$ cat src/rtl/div_seq_ctrl.sv
// Sequential restoring divider: one trial subtraction per clock through a single WIDTH-bit subtractor.
// Optional macro SIGNED_DIV_EN adds a signed_op input for truncating signed division.
module div_seq_ctrl #(
   parameter int WIDTH = 32,
   parameter int CNT_W = 6
) (
   input  logic             clk,
   input  logic             rst,
   input  logic             start,
`ifdef SIGNED_DIV_EN
   input  logic             signed_op,
`endif
   input  logic [WIDTH-1:0] a,
   input  logic [WIDTH-1:0] b,
   output logic             busy,
   output logic             done,
   output logic [WIDTH-1:0] quotient,
   output logic [WIDTH-1:0] remainder,
   output logic             div_zero,
   output logic             zero_flag
);

   localparam logic [1:0] S_IDLE = 2'd0;
   localparam logic [1:0] S_RUN  = 2'd1;
   localparam logic [1:0] S_FIN  = 2'd2;
   localparam logic [1:0] S_DONE = 2'd3;

   logic [1:0]       state_q, state_d;
   logic [CNT_W-1:0] cnt_q, cnt_d;
   logic [WIDTH-1:0] dvs_q, dvs_d;
   logic [WIDTH-1:0] q_q, q_d;
   logic [WIDTH-1:0] r_q, r_d;
   logic [WIDTH-1:0] quo_q, quo_d;
   logic [WIDTH-1:0] rem_q, rem_d;
   logic             dz_q, dz_d;
   logic             zf_q, zf_d;

   logic [WIDTH-1:0] a_in, b_in;
   logic [WIDTH-1:0] fin_quo, fin_rem;

`ifdef SIGNED_DIV_EN
   logic qneg_q, qneg_d;
   logic rneg_q, rneg_d;
   logic a_neg, b_neg;

   // Operands become magnitudes at capture; signs are reapplied once the loop finishes.
   assign a_neg   = signed_op & a[WIDTH-1];
   assign b_neg   = signed_op & b[WIDTH-1];
   assign a_in    = a_neg ? (~a + 1'b1) : a;
   assign b_in    = b_neg ? (~b + 1'b1) : b;
   assign fin_quo = qneg_q ? (~q_q + 1'b1) : q_q;
   assign fin_rem = rneg_q ? (~r_q + 1'b1) : r_q;
`else
   assign a_in    = a;
   assign b_in    = b;
   assign fin_quo = q_q;
   assign fin_rem = r_q;
`endif

   // Shifted partial remainder keeps the bit shifted out of R as a 33rd bit.
   logic [WIDTH:0]   s_w;
   logic [WIDTH-1:0] diff_w;
   logic             borrow_w, take_w;

   assign s_w                = {r_q, q_q[WIDTH-1]};
   assign {borrow_w, diff_w} = {1'b0, s_w[WIDTH-1:0]} - {1'b0, dvs_q};
   assign take_w             = s_w[WIDTH] | ~borrow_w;

   always_comb begin
      state_d = state_q;
      cnt_d   = cnt_q;
      dvs_d   = dvs_q;
      q_d     = q_q;
      r_d     = r_q;
      quo_d   = quo_q;
      rem_d   = rem_q;
      dz_d    = dz_q;
      zf_d    = zf_q;
`ifdef SIGNED_DIV_EN
      qneg_d  = qneg_q;
      rneg_d  = rneg_q;
`endif
      case (state_q)
         S_IDLE: begin
            if (start) begin
               if (b == '0) begin
                  quo_d   = '1;
                  rem_d   = a;
                  dz_d    = 1'b1;
                  zf_d    = 1'b0;
                  state_d = S_DONE;
               end else begin
                  dvs_d   = b_in;
                  q_d     = a_in;
                  r_d     = '0;
                  cnt_d   = '0;
`ifdef SIGNED_DIV_EN
                  qneg_d  = a_neg ^ b_neg;
                  rneg_d  = a_neg;
`endif
                  state_d = S_RUN;
               end
            end
         end
         S_RUN: begin
            q_d   = {q_q[WIDTH-2:0], take_w};
            r_d   = take_w ? diff_w : s_w[WIDTH-1:0];
            cnt_d = cnt_q + 1'b1;
            if (cnt_q == CNT_W'(WIDTH - 1))
               state_d = S_FIN;
         end
         S_FIN: begin
            quo_d   = fin_quo;
            rem_d   = fin_rem;
            dz_d    = 1'b0;
            zf_d    = (fin_quo == '0);
            state_d = S_DONE;
         end
         default: state_d = S_IDLE;
      endcase
   end

   always_ff @(posedge clk) begin
      if (rst) begin
         state_q <= S_IDLE;
         cnt_q   <= '0;
         dvs_q   <= '0;
         q_q     <= '0;
         r_q     <= '0;
         quo_q   <= '0;
         rem_q   <= '0;
         dz_q    <= 1'b0;
         zf_q    <= 1'b0;
`ifdef SIGNED_DIV_EN
         qneg_q  <= 1'b0;
         rneg_q  <= 1'b0;
`endif
      end else begin
         state_q <= state_d;
         cnt_q   <= cnt_d;
         dvs_q   <= dvs_d;
         q_q     <= q_d;
         r_q     <= r_d;
         quo_q   <= quo_d;
         rem_q   <= rem_d;
         dz_q    <= dz_d;
         zf_q    <= zf_d;
`ifdef SIGNED_DIV_EN
         qneg_q  <= qneg_d;
         rneg_q  <= rneg_d;
`endif
      end
   end

   assign busy      = (state_q != S_IDLE);
   assign done      = (state_q == S_DONE);
   assign quotient  = quo_q;
   assign remainder = rem_q;
   assign div_zero  = dz_q;
   assign zero_flag = zf_q;

endmodule
$ cat config.mk
export PLATFORM = ihp-sg13g2
export DESIGN_NAME = div_seq_ctrl
export DESIGN_NICKNAME = d
export VERILOG_FILES = /design/src/rtl/div_seq_ctrl.sv
export SDC_FILE = /design/constraint.sdc
export NUM_CORES = 1
export LEC_CHECK = 0
export BUFFER_PORTS_ARGS = -buffer_cell sg13g2_buf_4
export CORE_ASPECT_RATIO = 1.5
export CORE_UTILIZATION = 45
export DETAILED_ROUTE_END_ITERATION = 6
export MAX_ROUTING_LAYER = Metal4
export PLACE_DENSITY = 0.65
export SYNTH_ARGS = -nofsm -noshare
export SYNTH_HDL_FRONTEND = slang
export SYNTH_SLANG_ARGS = --single-unit
$ cat constraint.sdc
create_clock -name clk -period 2.4 [get_ports clk]
set_input_delay 0.48 -clock clk [delete_from_list [all_inputs] [get_ports clk]]
set_output_delay 0.48 -clock clk [all_outputs]
set_load 0.05 [all_outputs]
==> out/results.ini, run 1 <==
[global_routing]
metal3_usage_pct=13.7
grt_util_all_layers_pct=12.7
grtUsagemetal2_pct=23.9
grt_max_degree=17
grt_pass1_wl_mm=61.1
top_usage_layer=Metal2
antenna_found_initial=0
use_metal4_pct=0.244
grt_pass1_vias=9435
grt-ovfl-total=0

[clocking]
cts_buffer_depth=3
cts_buffers=49
clk_pin_slew_ns=0.03
cts_tree=done
cts-root-buf=buf_8
cts.sinks=170
ctsHoldBuffers=0
clock_latency_ns=0.38
cts-htree-levels=5

[power]
p_leak_uw=1.16
p_total_uw=9370
vdd_drop_max_uv=17900
cellPowerDensity_nw_per_um2=404

[sta]
worstMarginPinSlew_ns=0.618
finalHoldViolCount=0
relSlewSlack_pct=75.3
setup_tns_ns=0
min_period_over_period_pct=92.2
setup_viol=0
finalCriticalPeriod_ns=2.21
final.setup_skew_ns=0.00815
fin_ws_ns=0.186
slew_violations=0
drv_fanout=1
fmax_mhz=452

[die]
tap_cells=0
die_h_um=282
die_area_um2=56300
num_rows=64
core-area_um2=39700
die_w_um=200
start_util_pct=46.1
ios=135

[drt]
antenna_left=0
wl_mm=39.1
drc_errors=0
wl_metal3_mm=16.4
wl_metal2_mm=21.4
drtIter0Drc=555
route.metal4.wl_mm=1.27
routedWlPerCell_um=23.4
vias=9295
dr.pass1.iters=4
viasPerCell=5.58

[synthesis]
avgSynthCellArea_um2=14.3
seq_area_frac_synth_pct=45.5
netlist-cell-type-count=36
yosys_warnings=1
ys_top_cells_by_area=dfrbpq_1, nor2_1, nand2_1
synth_area_um2=18300
synth.ff_latch_count=170
yosys.area.top_type=dfrbpq_1
synth_top_area_share_pct=45.5
synthCells=1280
synth_top_flop_cell=dfrbpq_1

[final_layout]
final_cells=1667
nets=1726
diodes=0
final_common_cell=nor2_1
drive_gt1_share_pct=12.5
syn_to_final_growth_pct=26.7
final_cell_mix=nor2_1, nand2_1, dfrbpq_1, tiehi, buf_4

[place]
preCtsSetupSlack_ns=0.101
numPortBuffers=134
globalplace.congestion=0.626
dp_hpwl_mm=31.6
dp.cells=1599

[status]
run_status=complete, but fails checks
violations=max-fanout violations

[setup_path]
cp_max_fo=8
critPathKind=register to register
cp.required_ns=2.64
start_kind=register
endpoint_kind=register
reg2reg_depth=15
critical_path_arrival_ns=2.45

[flow_run]
cap_violations=0

[min_path]
hold_depth=3
min_path_type=input pin to register

-- what timing repair did --
action | in CTS | in global routing
gates resized for setup | 0 | 3
setup buffers | 0 | 9
setup endpoints to repair | 0 | 24
-- flip-flops by register name, summed over array words and instances (netlist names) --
name and count:
zero_flag 1, quotient 32, remainder 32, fin_rem 32
dvs_q 32, div_zero 1, fin_quo 32, state_q 2
cnt_q 6
-- per-stage QoR --
step,area [um2],util [%],hold slack (ns)
2_1_floorplan,19500,-,0.282
3_3_place_gp,21600,54.3,0.293
3_5_place_dp,21600,54.3,0.304
4_1_cts,23100,58.2,0.245
5_1_grt,23200,58.4,0.240
6_report,23200,58.4,0.279
-- logic make-up (layout without fill, tap and decap cells) --
logic type | count (synthesis) | count (layout) | share of synthesized area (%)
xor+xnor | 62 | 62 | 4.91
simple gates | 655 | 655 | 29.2
compound gates | 236 | 236 | 12.3
buf+inv | 132 | 350 | 5.68
flops | 170 | 170 | 45.5
other cells | 1 | 170 | 0.0396
mux | 24 | 24 | 2.38
-- final timing paths --
kind,startpoint,to,slack [ns]
setup / recovery,dvs_q[0],fin_rem[17],0.19
setup reg to reg,dvs_q[0],fin_rem[17],0.19
hold reg to reg,quotient[26],quotient[26],0.31
hold / removal,b[30],dvs_q[30],0.28
-- cell type report --
cell class | count | area [um2]
fillers | 2232 | 16500
multi-input cells | 977 | 8950
flip-flops and latches | 170 | 8330
repair buffers | 274 | 3040
clock buffers | 49 | 1500
tie cells | 170 | 1230
inverters | 17 | 92.5
clock inverters | 10 | 54.4
-- critical path: stages (launching register included) --
cell,delay (ns)
dfrbpq_1,0.18
nor2b_2,0.13
a221oi_1,0.13
o21ai_1,0.18
or3_1,0.15
a21o_1,0.13
a21o_2,0.14
a22oi_1,0.09
or2_2,0.16
a221oi_1,0.21
buf_4,0.19
buf_8,0.09
buf_2,0.07
nor2_1,0.04
xnor2_1,0.09
o21ai_1,0.09
-- where the power goes --
group | internal [uW] | switching (uW)
Clock | 1990 | 937
Combinational | 978 | 1240
Sequential | 4080 | 144
-- metal layers --
layer	vias up	share of wire, %
Metal5	-	0
Metal4	0	3.3
Metal3	177	42
Metal2	4135	55
Metal1	4983	-
-- cells in the mapped netlist (12+ instances only) --
library cell and n:
nand2_1 203, mux2_1 24, nor3_1 82, nand4_1 13
a21oi_1 130, nor4_1 18, inv_1 17, nand2b_1 40
xnor2_1 45, nand3_1 12, buf_1 106, nor2b_1 30
dfrbpq_1 170, xor2_1 17, o21ai_1 75, nor2_1 217
(Power assumes the default switching activity.)
==> run 2: changes to the inputs <==
Settings changed: CORE_MARGIN from default to 30.
==> run 2 against run 1 <==
The run still ends with max-fanout violations unresolved. Count of clock-buffer cells in the layout stayed put. Cell count shrank 0.18%. Design area hardly changed. Critical path depth did not move. Total power fell by 0.28%. Global-route usage decreased by 1.9 points. Via count shrank 1.1%. Highest routed layer unchanged.
==> out/results.ini, run 2 (same netlist as run 1, synthesis figures left out) <==
[setup_path]
worstPathCellList=nand2b_2 -> a221oi_1 -> o21ai_1 -> or3_1 -> a21o_1 -> a21o_2 -> a22oi_1 -> or2_2 -> a221oi_1 -> buf_2 -> buf_8 -> buf_2 -> nor2_1 -> xnor2_1 -> o21ai_1  ; was nor2b_2 -> a221oi_1 -> o21ai_1 -> or3_1 -> a21o_1 -> a21o_2 -> a22oi_1 -> or2_2 -> a221oi_1 -> buf_4 -> buf_8 -> buf_2 -> nor2_1 -> xnor2_1 -> o21ai_1
cp_slowest_cell=dfrbpq_1  ; was a221oi_1
cp_max_fo=7  ; was 8
endpoint_kind=register  ; unchanged
slowest_delay_ns=0.25  ; was 0.21 ns
critical_path_arrival_ns=2.48  ; was 2.45 ns
cp.required_ns=2.65  ; was 2.64 ns
critPathKind=register to register  ; unchanged
start_kind=register  ; unchanged

[drt]
viasPerCell=5.53  ; was 5.58
vias=9194  ; was 9295
wl_mm=40.8  ; was 39.1 mm
dr.pass1.iters=4  ; unchanged
antenna_left=0  ; unchanged
routedWlPerCell_um=24.5  ; was 23.4 um
drtIter0Drc=373  ; was 555
drc_errors=0  ; unchanged

[die]
die_w_um=225  ; was 200 um
die_h_um=307  ; was 282 um
num_rows=65  ; was 64
core-area_um2=40300  ; was 39700 um2
ios=135  ; unchanged
tap_cells=0  ; unchanged
die_area_um2=69000  ; was 56300 um2
start_util_pct=45.4  ; was 46.1%

[clocking]
clk_pin_slew_ns=0.03  ; about the same
clock_latency_ns=0.38  ; about the same
cts_buffers=49  ; unchanged
ctsHoldBuffers=0  ; unchanged
cts_buffer_depth=3  ; unchanged
cts-root-buf=buf_8  ; unchanged
cts.sinks=170  ; unchanged
cts-htree-levels=5  ; unchanged
cts_tree=done  ; unchanged

[sta]
slew_violations=0  ; unchanged
fmax_mhz=449  ; was 452 MHz
final.setup_skew_ns=0.00903  ; was 0.00815 ns
relSlewSlack_pct=72.5  ; was 75.3%
worstMarginPinSlew_ns=0.689  ; was 0.618 ns
setup_viol=0  ; unchanged
finalHoldViolCount=0  ; unchanged
drv_fanout=1  ; unchanged
min_period_over_period_pct=92.9  ; was 92.2%
finalCriticalPeriod_ns=2.23  ; was 2.21 ns

[power]
p_leak_uw=1.19  ; was 1.16 uW
cellPowerDensity_nw_per_um2=402  ; was 404 nW/um2
vdd_drop_max_uv=28700  ; was 17900 uV

[global_routing]
grt_pass1_wl_mm=62.1  ; was 61.1 mm
antenna_found_initial=0  ; unchanged
grt_pass1_vias=9195  ; was 9435
grt-ovfl-total=0  ; unchanged
grt_util_all_layers_pct=10.8  ; was 12.7%
grt_max_degree=17  ; unchanged

[min_path]
min_path_type=input pin to register  ; unchanged

[place]
dp.cells=1601  ; was 1599
numPortBuffers=134  ; unchanged
dp_hpwl_mm=33.6  ; was 31.6 mm
globalplace.congestion=0.639  ; was 0.626

[final_layout]
diodes=0  ; unchanged
syn_to_final_growth_pct=26.8  ; was 26.7%
nets=1723  ; was 1726
final_cell_mix=nor2_1, nand2_1, dfrbpq_1, tiehi, buf_4  ; unchanged
drive_gt1_share_pct=12.9  ; was 12.5%
final_common_cell=nor2_1  ; unchanged
final_core_util_pct=57.6  ; was 58.4%
final_cells=1664  ; was 1667
nFillCells=2278  ; was 2232

[status]
violations=max-fanout violations  ; unchanged
run_status=complete, but fails checks  ; unchanged

[flow_run]
cap_violations=0  ; unchanged

-- run 2: changes by cell type in the layout (fill, tap and decap cells not counted) --
cell     delta
nor3_1      -1
buf_1       -9
buf_8       +2
nor2b_1     +1
buf_2       +4
nor3_2      +1
nor2b_2     -1
-- run 2: layer usage --
| layer | vias to the layer above | routed length [um] | GRT usage, % |
|---|---|---|---|
| Metal1 | 4995 | - | - |
| Metal2 | 4049 | 24100 | 21.4 |
| Metal3 | 150 | 15800 | 10.9 |
| Metal4 | 0 | 938 | 0.107 |
| Metal5 | - | 0 | - |
-- run 2: where the power goes --
group	internal (uW)	total [uW]	switching (uW)
Clock	1990	2920	928
Sequential	4080	4230	150
Combinational	988	2190	1200
Total	7060	9340	2280
-- run 2: layout make-up --
type | instances | area [um2] | area share [%]
multi-input combinational | 977 | 8950 | 38.5
sequential | 170 | 8330 | 35.9
timing repair buffer | 271 | 3060 | 13.2
clock buffer | 49 | 1500 | 6.48
tie | 170 | 1230 | 5.31
inverter | 17 | 92.5 | 0.398
clock inverter | 10 | 54.4 | 0.234
-- run 2: path summary, 6_finish.rpt --
| check | startpoint | endpoint | slack (ns) | cells after the start |
|---|---|---|---|---|
| setup / recovery | fin_rem[0] | fin_rem[9] | 0.17 | 15 |
| setup reg to reg | fin_rem[0] | fin_rem[9] | 0.17 | 15 |
| hold reg to reg | zero_flag | zero_flag | 0.31 | 2 |
| hold / removal | b[30] | dvs_q[30] | 0.27 | 3 |
-- run 2: per-stage QoR --
stage | power (uW) | cell area (um2) | hold WS [ns] | TNS [ns] | setup WS, ns
after global routing | 9790 | 23200 | 0.234 | -0.000490 | -0.000490
after floorplan | 5930 | 19500 | 0.282 | 0 | 0.387
final | 9340 | 23200 | 0.271 | 0 | 0.170
after CTS | 9360 | 23200 | 0.244 | 0 | 0.0713
after detailed placement | 6420 | 21600 | 0.302 | -0.253 | -0.0329
after global placement | 6400 | 21600 | 0.296 | -0.226 | -0.0337
-- run 2: repair_timing --
item                       4_1_cts  5_1_grt
setup endpoints to repair        0       33
resized for setup                0        2
setup buffers                    0        4
-- run 2: worst max-delay path: cells and delay by family (launching register included) --
family / cells / cell delay, ns
compound gates: 7 / 0.94
buf+inv: 3 / 0.31
flops: 1 / 0.25
simple gates: 4 / 0.49
xor+xnor: 1 / 0.11
==> run 3: changes to the inputs <==
Settings changed: GPL_TIMING_DRIVEN from default to 0, REMOVE_ABC_BUFFERS from default to 1, TNS_END_PERCENT from default to 1.
==> run 3 against run 2 <==
The flow still finishes with violations (max-fanout violations). Via count grew 2.4%. Total power grew 0.69%. Critical path depth is the same. Fmax shrank 2.6%. Worst setup slack lost 0.061 ns. Utilization shrank 0.35 points. Non-clock buffer count shrank 10. Global-route usage grew 0.35 points. Sequential share of layout area grew 0.23 points. Design area shrank 0.60%. Count of clock-buffer cells in the layout is the same. Critical path type unchanged. Largest power group unchanged. Highest routed layer unchanged.
==> out/results.ini, run 3 (same netlist as run 1, synthesis figures left out) <==
[status]
run_status=complete, but fails checks  ; unchanged
violations=max-fanout violations  ; unchanged

[power]
pwr-share-clk_pct=31.2  ; about the same
cellPowerDensity_nw_per_um2=407  ; was 402 nW/um2
seq_power_share_pct=45.3  ; about the same
p_sw_uw=2330  ; was 2280 uW
swShare_pct=24.8  ; was 24.4%
p_leak_uw=1.20  ; was 1.19 uW
power_frac_comb_pct=23.5  ; was 23.4%
vdd_drop_max_uv=18900  ; was 28700 uV
cellInternalPower_uw=7070  ; was 7060 uW
p_total_uw=9400  ; was 9340 uW

[place]
globalplace.congestion=0.646  ; was 0.639
preCtsSetupSlack_ns=-0.375  ; was -0.0329 ns
placed_area_um2=21300  ; was 21600 um2
numPortBuffers=134  ; unchanged
dp_hpwl_mm=33.7  ; was 33.6 mm

[sta]
setup_viol=0  ; unchanged
worstMarginPinSlew_ns=0.338  ; was 0.689 ns
fin_ws_ns=0.110  ; was 0.170 ns
relSlewSlack_pct=86.5  ; was 72.5%
drv_fanout=1  ; unchanged
final.setup_skew_ns=0.00690  ; was 0.00903 ns
fmax_mhz=437  ; was 449 MHz
rsz0062_at_grt=true
slew_violations=0  ; unchanged
min_period_over_period_pct=95.4  ; was 92.9%
finalHoldViolCount=0  ; unchanged
finalCriticalPeriod_ns=2.29  ; was 2.23 ns
whs_ns=0.279  ; was 0.271 ns

[drt]
wl_mm=42.5  ; was 40.8 mm
wl_metal3_mm=18.1  ; was 15.8 mm
antenna_left=0  ; unchanged
vias=9416  ; was 9194
route.metal4.wl_mm=1.69  ; was 938 um
routedWlPerCell_um=25.7  ; was 24.5 um
dr.pass1.iters=5  ; was 4
drtIter0Drc=460  ; was 373
drc_errors=0  ; unchanged
viasPerCell=5.69  ; was 5.53
wl_metal2_mm=22.7  ; was 24.1 mm

[die]
start_util_pct=45.4  ; unchanged
core-area_um2=40300  ; unchanged
die_area_um2=69000  ; unchanged
ios=135  ; unchanged
tap_cells=0  ; unchanged
die_w_um=225  ; unchanged
num_rows=65  ; unchanged
die_h_um=307  ; unchanged

[clocking]
cts.sinks=170  ; unchanged
cts_tree=done  ; unchanged
clock_latency_ns=0.38  ; about the same
cts_buffer_depth=3  ; unchanged
cts-htree-levels=5  ; unchanged
clk_pin_slew_ns=0.03  ; about the same
cts-root-buf=buf_8  ; unchanged
cts_buffers=49  ; unchanged

[global_routing]
grt_pass1_wl_mm=63.7  ; was 62.1 mm
grt-ovfl-total=0  ; unchanged
antenna_found_initial=0  ; unchanged
grt_util_all_layers_pct=11.1  ; was 10.8%
grt_max_degree=17  ; unchanged
grt_pass1_vias=9355  ; was 9195

[min_path]
min_path_type=input pin to register  ; unchanged

[final_layout]
drive_gt1_share_pct=12.6  ; was 12.9%
final_cell_mix=nor2_1, nand2_1, tiehi  ; was nor2_1, nand2_1, dfrbpq_1, tiehi, buf_4
ff_latch_area_um2=8330  ; about the same
design_area_um2=23100  ; was 23200 um2
final_common_cell=nor2_1  ; unchanged
multi_input_comb_area_um2=8960  ; was 8950 um2
nets=1713  ; was 1723
final_core_util_pct=57.2  ; was 57.6%
syn_to_final_growth_pct=26.1  ; was 26.8%
nFillCells=2257  ; was 2278
diodes=0  ; unchanged

[setup_path]
slowest_delay_ns=0.24  ; was 0.25 ns
critical_path_arrival_ns=2.53  ; was 2.48 ns
start_kind=register  ; unchanged
r2r_setup_slack_ns=0.11  ; was 0.17 ns
cp_max_fo=8  ; was 7
cp.required_ns=2.64  ; was 2.65 ns
endpoint_kind=register  ; unchanged
worstPathCellList=nor2b_2 -> a221oi_1 -> o21ai_1 -> or3_1 -> a21o_2 -> a21o_2 -> a22oi_1 -> or2_2 -> a221oi_1 -> buf_2 -> buf_4 -> buf_4 -> nor2_1 -> xnor2_1 -> o21ai_1  ; was nand2b_2 -> a221oi_1 -> o21ai_1 -> or3_1 -> a21o_1 -> a21o_2 -> a22oi_1 -> or2_2 -> a221oi_1 -> buf_2 -> buf_8 -> buf_2 -> nor2_1 -> xnor2_1 -> o21ai_1
cp_slowest_cell=dfrbpq_2  ; was dfrbpq_1
critPathKind=register to register  ; unchanged

[flow_run]
cap_violations=0  ; unchanged

[run 3: layer usage]
metal | share of wire [%] | track usage (%)
Metal5 | 0 | -
Metal4 | 4.0 | 0.132
Metal3 | 43 | 12.3
Metal2 | 53 | 20.7
[run 3: stage by stage]
| step | TNS, ns | cells |
|---|---|---|
| 3_5_place_dp | -14.52 | 1579 |
| 6_report | 0 | 1654 |
| 5_1_grt | -0.254 | 1654 |
| 2_1_floorplan | -28.63 | 1334 |
| 4_1_cts | 0 | 1644 |
| 3_3_place_gp | -197.50 | 1468 |
[run 3: critical path: cells and delay by family, from the launching register on]
kind,cells,cell delay (ns)
AO/OA/AOI/OAI,7,0.96
AND/OR/NAND/NOR,4,0.47
buffers and inverters,3,0.41
flip-flops,1,0.24
XOR/XNOR,1,0.09
[run 3: power groups by stage]
stage / clock [uW] / combinational, uW / sequential [uW]
after global routing: 3090 / 2420 / 4280
final: 2940 / 2210 / 4260
after detailed placement: 0 / 2020 / 4290
after floorplan: 0 / 2200 / 4390
after global placement: 0 / 1890 / 4310
after CTS: 2970 / 2080 / 4260
[run 3: path summary, 6_finish.rpt]
path,start,to,depth (start not counted)
max,fin_quo[31],fin_rem[16],15
min,b[11],dvs_q[11],3
max reg2reg,fin_quo[31],fin_rem[16],15
min reg2reg,dvs_q[0],dvs_q[0],2
[run 3: area by class of cell]
cell class	count	area share, %
Multi-Input combinational cell	977	38.8
Sequential cell	170	36.1
Timing Repair Buffer	261	12.6
Clock buffer	49	6.52
Tie cell	170	5.34
Inverter	17	0.401
Clock inverter	10	0.236
[run 3: repair_timing]
item / in CTS / in global routing
setup endpoints to repair: 31 / 48
hold buffers: 0 / 0
setup buffers: 6 / 10
cloned: 0 / 0
pin swaps: 5 / 8
gates resized for setup: 6 / 11
